`config.mk`:
```
export PLATFORM = ihp-sg13g2
export DESIGN_NAME = fifo_rd_stream
export DESIGN_NICKNAME = d
export VERILOG_FILES = /design/src/rtl/async_fifo_pkg.sv /design/src/rtl/rd_skid_buf.sv /design/src/rtl/fifo_rd_stream.sv
export SDC_FILE = /design/constraint.sdc
export NUM_CORES = 1
export LEC_CHECK = 0
export ABC_CLOCK_PERIOD_IN_PS = 1700
export BUFFER_PORTS_ARGS = -buffer_cell sg13g2_buf_2
export CAP_MARGIN = 20
export CORE_AREA = 30 30 93 96
export CTS_CLUSTER_DIAMETER = 30
export DETAILED_ROUTE_END_ITERATION = 12
export DIE_AREA = 0 0 123 126
export PLACE_DENSITY_LB_ADDON = 0.12
export SLEW_MARGIN = 10
export SYNTH_ARGS = -nofsm -noshare
export SYNTH_HDL_FRONTEND = slang
export SYNTH_SLANG_ARGS = --single-unit
```
`constraint.sdc`:
```
create_clock -name r_clk -period 1.7 [get_ports r_clk]
set_input_delay 0.34 -clock r_clk [delete_from_list [all_inputs] [get_ports r_clk]]
set_output_delay 0.34 -clock r_clk [all_outputs]
set_load 0.03 [all_outputs]
```
`src/rtl/async_fifo_pkg.sv`:
```
// async_fifo_pkg: types and constants shared by the async FIFO read-side logic
package async_fifo_pkg;
    localparam int DATA_WIDTH_DEF = 8;
    localparam int RD_LATENCY = 1;
    typedef enum logic [1:0] {OCC_EMPTY, OCC_ONE, OCC_TWO} occ_e;
endpackage

```
`src/rtl/rd_skid_buf.sv`:
```
// rd_skid_buf: 2-entry ordered buffer, entry 0 is the head; a capture lands in the first free slot after a pop shift
module rd_skid_buf
    import async_fifo_pkg::*;
#(
    parameter int DATA_WIDTH = DATA_WIDTH_DEF
) (
    input  logic                  clk,
    input  logic                  rst_n,
    input  logic                  push,
    input  logic [DATA_WIDTH-1:0] din,
    input  logic                  pop,
    output logic [1:0]            occ,
    output logic [DATA_WIDTH-1:0] head
);
    occ_e state, state_nxt;
    logic [DATA_WIDTH-1:0] ent0, ent1, ent0_nxt, ent1_nxt;
    logic [1:0] occ_sum, after_pop;
    logic wr_head;
    always_ff @(posedge clk) begin
        if (!rst_n) begin
            state <= OCC_EMPTY;
            ent0 <= '0;
            ent1 <= '0;
        end else begin
            state <= state_nxt;
            ent0 <= ent0_nxt;
            ent1 <= ent1_nxt;
        end
    end
    always_comb begin
        occ_sum = state + {1'b0, push} - {1'b0, pop};
        state_nxt = occ_e'(occ_sum);
        after_pop = state - {1'b0, pop};
        wr_head = after_pop == 2'd0;
        ent0_nxt = (push && wr_head) ? din : pop ? ent1 : ent0;
        ent1_nxt = (push && !wr_head) ? din : ent1;
    end
    assign occ = state;
    assign head = ent0;
    // The issue rule upstream must keep occupancy within EMPTY..TWO
    assert property (@(posedge clk) disable iff (!rst_n) !(pop && state == OCC_EMPTY));
    assert property (@(posedge clk) disable iff (!rst_n) !(push && !pop && state == OCC_TWO));
endmodule

```
`src/rtl/fifo_rd_stream.sv`:
```
// fifo_rd_stream: pops the async FIFO and presents its words as a valid/ready stream.
// Define FIFO_RD_STREAM_CNT_EN to add the saturating beat_cnt output.
module fifo_rd_stream
    import async_fifo_pkg::*;
#(
    parameter int DATA_WIDTH = DATA_WIDTH_DEF,
    parameter int BUF_DEPTH = 2
) (
    input  logic                  r_clk,
    input  logic                  rrst_n,
    input  logic                  fifo_empty,
    input  logic [DATA_WIDTH-1:0] fifo_rdata,
    output logic                  fifo_r_en,
    output logic                  m_valid,
    input  logic                  m_ready,
    output logic [DATA_WIDTH-1:0] m_data
`ifdef FIFO_RD_STREAM_CNT_EN
    ,
    output logic [15:0]           beat_cnt
`endif
);
    if (BUF_DEPTH != 2) begin : g_bad_depth
        $error("fifo_rd_stream: BUF_DEPTH must be 2");
    end
    if (RD_LATENCY != 1) begin : g_bad_latency
        $error("fifo_rd_stream: only a 1-cycle FIFO read latency is supported");
    end
    logic inflight, beat;
    logic [1:0] occ;
    logic [2:0] pending;
    assign m_valid = occ != 2'd0;
    assign beat = m_valid & m_ready;
    assign pending = {1'b0, occ} + {2'b0, inflight};
    // A slot freed by this cycle's beat can take a word issued now
    assign fifo_r_en = rrst_n & ~fifo_empty & ((pending < 3'(BUF_DEPTH)) | beat);
    always_ff @(posedge r_clk) begin
        if (!rrst_n) inflight <= 1'b0;
        else inflight <= fifo_r_en;
    end
    rd_skid_buf #(.DATA_WIDTH(DATA_WIDTH)) u_buf (
        .clk   (r_clk),
        .rst_n (rrst_n),
        .push  (inflight),
        .din   (fifo_rdata),
        .pop   (beat),
        .occ   (occ),
        .head  (m_data)
    );
`ifdef FIFO_RD_STREAM_CNT_EN
    always_ff @(posedge r_clk) begin
        if (!rrst_n) beat_cnt <= '0;
        else beat_cnt <= (beat && beat_cnt != 16'hFFFF) ? beat_cnt + 16'd1 : beat_cnt;
    end
`endif
endmodule

```
==> results of run 1 <==
-- power groups by stage --
stage	logic, W	registers, W	clock network, W
floorplan	0.0000510	0.000649	0
finish	0.0000896	0.000628	0.000156
global route	0.000100	0.000628	0.000176
detailed placement	0.0000906	0.000639	0
CTS	0.0000908	0.000628	0.000162
global placement	0.0000901	0.000638	0
-- layout make-up --
type / instances / area, um^2 / area share
clock buffer: 5 / 45.36 / 0.02024
multi-input combinational: 77 / 807.4 / 0.3603
timing repair buffer: 31 / 263.1 / 0.1174
sequential: 19 / 930.8 / 0.4154
tie: 19 / 137.9 / 0.06154
inverter: 9 / 50.80 / 0.02267
clock inverter: 1 / 5.443 / 0.002429
-- kinds of logic after synthesis --
group	Yosys count	synth area share
simple gates	46	0.2027
compound gates	23	0.1396
flops	19	0.4813
buf+inv	18	0.09758
mux	8	0.07506
other cells	1	0.003753
-- cell usage in the layout, fill, tap and decap left out --
master,count
nor2b_1,1
buf_2,26
nand3b_1,1
nand3_1,1
nor2b_2,1
buf_1,10
or2_2,1
mux2_1,8
nor2_1,10
nand2b_1,2
a21oi_1,3
a22oi_1,8
nor3_1,3
inv_1,9
o21ai_1,3
tiehi,19
a21o_1,1
nand2_1,9
inv_2,1
a221oi_1,8
and2_1,17
dfrbpq_1,19
-- path summary, 6_finish.rpt --
path	from	cells past startpoint	slack (ns)	end
hold / removal	fifo_empty	2	0.27	inflight
setup reg to reg	u_buf.occ[1]	4	0.61	u_buf.head[0]
setup / recovery	u_buf.occ[1]	5	0.47	fifo_r_en
hold reg to reg	u_buf.head[7]	2	0.31	u_buf.head[7]
-- worst register-to-register path: stages (launching register included) --
cell      delay, ns
dfrbpq_1       0.19
buf_1          0.14
o21ai_1        0.35
nand2_1        0.13
a221oi_1       0.14
-- registers in the layout, summed over array words and instances (netlist names) --
| name | flops |
|---|---|
| u_buf.head | 8 |
| inflight | 1 |
| u_buf.ent1 | 8 |
| u_buf.occ | 2 |
-- per-stage QoR --
stage / hold WS, ns / total power, W / instance area (um^2)
2_1_floorplan: 0.3194 / 0.0007000 / 2065
3_3_place_gp: 0.2933 / 0.0007281 / 2190
3_5_place_dp: 0.2933 / 0.0007291 / 2190
4_1_cts: 0.2636 / 0.0008808 / 2241
5_1_grt: 0.2531 / 0.0009046 / 2241
6_report: 0.2726 / 0.0008734 / 2241
-- synth_stat cells --
master	instances
nand2b_1	2
nor2_1	10
nand3b_1	1
o21ai_1	3
nor3_1	3
buf_16	1
nor2b_2	1
a221oi_1	8
nor2b_1	1
buf_2	6
dfrbpq_1	19
a21o_1	1
buf_8	1
a22oi_1	8
mux2_1	8
buf_4	1
a21oi_1	3
inv_2	1
nand2_1	9
nand3_1	1
tiehi	1
and2_1	17
inv_1	8
or2_2	1
-- routing by layer --
layer	vias to the layer above	global-route usage
Metal1	480	-
Metal2	369	0.07499
Metal3	6	0.05583
Metal4	0	0
Metal5	-	0
==> results_dict.tcl, run 1 <==
set metrics [dict create \
    initial_core_util 0.4824 \
    outcome "finished, final reports clean" \
    crit_chain "buf_1, a21oi_1, nor2_1, nor3_1, buf_2" \
    min_period_ns 1.232 \
    yosysTopAreaCellShare 0.4813 \
    post-cts-setup-buffer-count 0 \
    taps 0 \
    setup_violations 0 \
    tightestPinTransition_ns 0.3854 \
    vias 855 \
    required_ns 1.36 \
    area_growth_pct 15.85 \
    grt_overflow 0 \
    cts_max_level 2 \
    die_y_um 126 \
    grt_max_degree 9 \
    ant_nets 0 \
    cts-root-buf "buf_2" \
    die-area_mm2 0.01550 \
    p_int_w 0.0007162 \
    hold_viol_final 0 \
    seq_area_frac_synth 0.4813 \
    power_frac_seq 0.719 \
    place_congestion 0.5046 \
    metal4WireLength_um 18 \
    grt_pass1_vias 921 \
    combinationalPowerShare 0.103 \
    fill_cells 237 \
    clk_pin_slew_worst_paths_ns 0.06 \
    drtIter0Drc 46 \
    setup_slack_ns 0.4685 \
    ctsHoldBuffers 0 \
    drc 0 \
    metal2Wirelength_um 1797 \
    start_kind "flop" \
    synth_warnings 1 \
    crit_fanout 8 \
    clockBufferDepth 2 \
    syn_area_mm2 0.001934 \
    top_layer "Metal4" \
    cts_tree "built" \
    synth_top_cell_by_area "dfrbpq_1" \
    slowest_stage "dfrbpq_1" \
    power_density_mw_per_mm2 389.8 \
    fmax_ghz 0.8120 \
    final_nets 174 \
    p_clk_frac 0.178 \
    drv_cap 0 \
    rows 17 \
    drv_fanout 0 \
    dp_hpwl_um 2870 \
    synth_cell_types 24 \
    fp.dieW_um 123 \
    irDropWorstVdd_mv 3.298 \
    grt_first_pass_wirelength_um 5500 \
    slew_headroom 0.8463 \
    post-route-util 0.5588 \
    wl_um 3453 \
    worstSetupEndpointType "output port" \
    max_stage_delay_ns 0.19 \
    fin_cells 161 \
    critPathBufInv 2 \
    p_leak_nw 116.9 \
    path_class "flop to output port" \
    core_area_mm2 0.004010 \
    synth.top_cells.by_area "dfrbpq_1 (48%), and2_1 (8.0%), mux2_1 (7.5%), a221oi_1 (6.0%), a22oi_1 (4.5%)" \
    worstPathArrival_ns 0.89 \
    slew_violations 0 \
    min_path_type "input port to flop" \
    first_pass_iters 4 \
    io_buffer_count 21 \
    finClkSkew_ns 0.006488 \
    grt.total_usage 0.03215 \
    crit_family "buffers and inverters" \
    cts_made_buffers 5 \
    ios 22 \
    final.setup.tns_ns 0 \
    wl_metal3_um 1637 \
    cts-resized-gates 0 \
    pre_cts_ws_ns 0.5649 \
    antenna_cells 0 \
    fin_crit_sh 0.7244 \
    wl_per_cell_um 21.45 \
    power.switching_w 0.0001571 \
    via_per_inst 5.311 \
    synth_cells 115 \
    place_inst 155 \
    synth.avg_cell_area_um2 16.82 \
    grt_antenna_before_repair 0 \
    p_sw_frac 0.1799 \
    ys_ff_latch 19 \
    insertion_delay_ns 0.19 \
    rsz0062_at_grt "false" \
    drive_gt1_frac 0.1801 \
    clock-sinks 19 \
]
(Power assumes the default switching activity.)
==> run 2: changes to the inputs <==
- ABC_CLOCK_PERIOD_IN_PS: 1700 -> 1100
- CORE_AREA: 30 30 93 96 -> not set
- CORE_MARGIN: not set -> 30
- CORE_UTILIZATION: not set -> 49
- DIE_AREA: 0 0 123 126 -> not set
- clock period: 1.7 -> 1.1 ns (I/O delays scaled with it)
==> results_dict.tcl, run 2 (same netlist as run 1, synthesis figures left out) <==
set metrics [dict create \
    grt_first_pass_wirelength_um 5392 \
    worstPathArrival_ns 0.86 \
    path_class "flop to output port" \
    drive_gt1_frac 0.2209 \
    antenna_cells 0 \
    fin_crit_sh 0.9842 \
    insertion_delay_ns 0.19 \
    drv_cap 0 \
    r2r-start "u_buf.occ[1]" \
    ios 22 \
    rr_endpoint "u_buf.head[3]" \
    ant_nets 0 \
    die_y_um 122.8 \
    dp_hpwl_um 2815 \
    grt_antenna_before_repair 0 \
    worst_r2r_path_depth 6 \
    max_stage_delay_ns 0.20 \
    p_leak_nw 98.19 \
    clk_pin_slew_worst_paths_ns 0.06 \
    hold_viol_final 0 \
    cts_tree "built" \
    irDropWorstVdd_mv 7.231 \
    start_kind "flop" \
    cts_made_buffers 5 \
    grt_overflow 0 \
    drv_fanout 0 \
    top_layer "Metal4" \
    wl_per_cell_um 21.11 \
    reg2reg_slack_ns 0.15 \
    grt_pass1_vias 914 \
    slowest_stage "dfrbpq_2" \
    via_per_inst 5.264 \
    drtIter0Drc 79 \
    tightestPinTransition_ns 0.1448 \
    grt_max_degree 9 \
    min_period_ns 1.083 \
    crit_fanout 6 \
    metal2Wirelength_um 1859 \
    setup_violations 0 \
    whs_path_depth 2 \
    fill_cells 228 \
    clockBufferDepth 2 \
    setup_slack_ns 0.01736 \
    place_congestion 0.4941 \
    io_buffer_count 21 \
    holdWs_ns 0.1602 \
    die-area_mm2 0.01509 \
    drc 0 \
    grt.total_usage 0.03223 \
    wl_metal3_um 1539 \
    pre_cts_ws_ns 0.1010 \
    slew_violations 0 \
    min_path_type "input port to flop" \
    vias 858 \
    finClkSkew_ns 0.009531 \
    worstSetupEndpointType "output port" \
    min_to "inflight" \
    layout_commonest_cell "buf_2" \
    power_density_mw_per_mm2 594.0 \
    rows 16 \
    ctsHoldBuffers 0 \
    cts_max_level 2 \
    final_nets 176 \
    slew_headroom 0.9423 \
    clock-sinks 19 \
    final_cell_mix "buf_2 (28), tiehi (19), and2_1 (17), dfrbpq_1 (17), nor2_1 (10)" \
    core_area_mm2 0.003774 \
    area_growth_pct 18.11 \
    outcome "finished, final reports clean" \
    first_pass_iters 4 \
    taps 0 \
    metal4WireLength_um 42 \
    cts-root-buf "buf_2" \
    required_ns 0.88 \
    wl_um 3441 \
    crit_chain "buf_2, a21oi_1, nor2_1, nor3_2, buf_4" \
    rsz0062_at_grt "true" \
    min_from "fifo_empty" \
    fp.dieW_um 122.8 \
    fmax_ghz 0.9237 \
    initial_core_util 0.5125 \
]
==> run 2: cell types whose count changed in the layout (fill, tap and decap cells not counted) <==
cell      change
dfrbpq_1      -2
nor3_2        +1
buf_4         +2
dfrbpq_2      +2
buf_1         -2
buf_2         +2
nor3_1        -1
==> run 2: worst max-delay path: cells and delay by family (launching register included) <==
family | cells | cell delay [ns]
simple gates | 2 | 0.17
buf+inv | 2 | 0.23
compound gates | 1 | 0.08
flops | 1 | 0.20
==> run 2: power breakdown <==
group / switching (W) / internal [W]
Clock: 0.000150 / 0.0000932
Sequential: 0.0000103 / 0.000961
Combinational: 0.0000854 / 0.0000564
Total: 0.000246 / 0.00111
==> run 2: layout make-up <==
| cell class | instances | area (um^2) | share of cell area |
|---|---|---|---|
| timing repair buffer | 33 | 295.7 | 0.1295 |
| clock buffer | 5 | 45.36 | 0.01986 |
| sequential | 19 | 934.4 | 0.4091 |
| multi-input combinational | 77 | 814.7 | 0.3566 |
| clock inverter | 1 | 5.443 | 0.002383 |
| tie | 19 | 137.9 | 0.06037 |
| inverter | 9 | 50.80 | 0.02224 |
==> run 2: stage by stage <==
stage	std cells	util	setup TNS [ns]	area (um^2)	total power (W)
after floorplan	133	-	0	2065	0.001082
after global placement	154	0.5788	0	2185	0.001123
after detailed placement	154	0.5788	0	2185	0.001125
after CTS	162	0.5971	0	2253	0.001362
after global routing	163	0.6053	-0.04778	2284	0.001399
final	163	0.6053	0	2284	0.001357
==> run 2: worst max-delay path by stage <==
stage / startpoint / end / cells after the start
finish: u_buf.occ[1] / fifo_r_en / 5
global route: u_buf.occ[1] / fifo_r_en / 5
CTS: u_buf.occ[1] / fifo_r_en / 5
detailed placement: m_ready / u_buf.head[3] / 5
global placement: m_ready / u_buf.head[5] / 5
floorplan: rrst_n / fifo_r_en / 4
==> run 2: repair_timing <==
action                                  in CTS  in global routing
setup buffers                                2                  1
endpoints found under the setup margin       1                 10
pin swaps                                    0                  2
gates resized for setup                      2                  5
==> run 2: per-layer routing <==
layer | up-vias | GRT usage
Metal1 | 484 | -
Metal2 | 364 | 0.07417
Metal3 | 10 | 0.05656
Metal4 | 0 | 0
Metal5 | - | 0
==> run 3: changes to the inputs <==
- CORE_MARGIN: 30 -> not set
- GPL_TIMING_DRIVEN: not set -> 0
==> results_dict.tcl, run 3 (same netlist as run 1, synthesis figures left out) <==
set metrics [dict create \
    outcome "finished, final reports clean" \
    insertion_delay_ns 0.19 \
    fin_cells 169 \
    wl_per_cell_um 20.71 \
    worst_r2r_path_depth 5 \
    vias 919 \
    grt.total_usage 0.05607 \
    worstSetupEndpointType "output port" \
    crit_family "buffers and inverters" \
    cts_max_level 2 \
    wl_metal3_um 1405 \
    antenna_cells 0 \
    layout_commonest_cell "buf_2" \
    grt_first_pass_wirelength_um 5536 \
    cts_made_buffers 5 \
    slew_headroom 0.9384 \
    holdWs_ns 0.1523 \
    cts_tree "built" \
    fill_cells 204 \
    finClkSkew_ns 0.005038 \
    final_cell_mix "buf_2 (29), tiehi (19), and2_1 (17), dfrbpq_1 (17)" \
    metal2Wirelength_um 1999 \
    drc 0 \
    drtIter0Drc 63 \
    tightestPinTransition_ns 0.1545 \
    die_y_um 97.83 \
    clk_pin_slew_worst_paths_ns 0.06 \
    place_congestion 0.4704 \
    worstPathArrival_ns 0.82 \
    crit_fanout 8 \
    io_buffer_count 20 \
    min_path_type "input port to flop" \
    slew_violations 0 \
    rows 16 \
    reg2reg_slack_ns 0.08 \
    ant_nets 0 \
    critPathBufInv 7 \
    start_kind "input port" \
    drv_cap 0 \
    final_nets 182 \
    grt_max_degree 9 \
    drv_fanout 0 \
    seq_area_um2 934.4 \
    fmax_ghz 0.9611 \
    crit_chain "buf_8, buf_8, inv_2, buf_8, buf_8, buf_8, nor3_2, buf_8" \
    ctsHoldBuffers 0 \
    first_pass_iters 4 \
    clockBufferDepth 2 \
    rr_endpoint "u_buf.head[2]" \
    via_per_inst 5.438 \
    rsz0062_at_grt "true" \
    clock-sinks 19 \
    fp.dieW_um 97.83 \
    grt_pass1_vias 917 \
    metal4WireLength_um 95 \
    grt_overflow 0 \
    area_growth_pct 28.80 \
    power_density_mw_per_mm2 556.6 \
    post-route-util 0.6601 \
    die-area_mm2 0.009570 \
    dp_hpwl_um 2738 \
    r2r-start "inflight" \
    core_area_mm2 0.003774 \
    multiInputGateArea_um2 823.7 \
    initial_core_util 0.5125 \
    hold_viol_final 0 \
    grt_antenna_before_repair 0 \
    fin_crit_sh 0.9459 \
    path_class "input port to output port" \
    p_leak_nw 92.82 \
    min_from "fifo_empty" \
    max_stage_delay_ns 0.11 \
    taps 0 \
    place_inst 161 \
    slowest_stage "buf_8" \
    cts-root-buf "buf_2" \
    whs_path_depth 2 \
    min_to "inflight" \
    required_ns 0.88 \
    cpMostUsedCell "buf_8" \
    wl_um 3500 \
    drive_gt1_frac 0.2781 \
    setup_violations 0 \
    ios 22 \
    irDropWorstVdd_mv 5.030 \
    min_period_ns 1.040 \
]
==> run 3: changes by cell type in the layout (fill, tap and decap cells not counted) <==
cell     previous run  this run
a21oi_1             3         2
a21oi_2             0         1
buf_1               8         5
buf_2              28        29
nor2_2              0         1
buf_8               0         7
nor2_1             10         9
buf_16              0         1
==> run 3: what timing repair did <==
| item | in CTS | in global routing |
|---|---|---|
| setup buffers | 1 | 2 |
| setup endpoints to repair | 10 | 5 |
| resized for setup | 21 | 3 |
| pin swaps | 1 | 1 |
==> run 3: report_power, final <==
group | internal [W] | switching, W | total [W]
clock network | 0.0000931 | 0.000148 | 0.000241
logic | 0.0000809 | 0.0000923 | 0.000173
registers | 0.000962 | 0.0000105 | 0.000972
==> run 3: metal layers <==
metal,vias to the layer above,part of all wire,global-route usage
Metal3,24,0.40,0.07812
Metal4,0,0.027,0
Metal5,-,0,0
Metal2,399,0.57,0.1566
Metal1,496,-,-
==> run 3: cell type report <==
class | count | area share
inverters | 9 | 0.02039
multi-input cells | 77 | 0.3307
flip-flops and latches | 19 | 0.3751
clock inverters | 1 | 0.002185
tie cells | 19 | 0.05535
repair buffers | 31 | 0.1493
clock buffers | 5 | 0.01821
plain buffers | 8 | 0.04880
==> run 3: worst max path at each step <==
stage / slack (ns) / from / end / depth (start not counted)
floorplan: 0.03 / rrst_n / fifo_r_en / 4
global placement: 0.02 / rrst_n / fifo_r_en / 5
detailed placement: -0.34 / rrst_n / fifo_r_en / 8
CTS: 0.01 / u_buf.occ[1] / fifo_r_en / 6
global route: -0.01 / u_buf.occ[1] / fifo_r_en / 5
finish: 0.06 / rrst_n / fifo_r_en / 8
==> run 3: stage by stage <==
stage / TNS (ns) / setup slack, ns / power (W) / area (um^2)
2_1_floorplan: 0 / 0.03430 / 0.001082 / 2065
3_3_place_gp: 0 / 0.02006 / 0.001127 / 2246
3_5_place_dp: -1.095 / -0.3416 / 0.001137 / 2304
4_1_cts: 0 / 0.009560 / 0.001393 / 2497
5_1_grt: -0.01092 / -0.01092 / 0.001443 / 2491
6_report: 0 / 0.05956 / 0.001386 / 2491
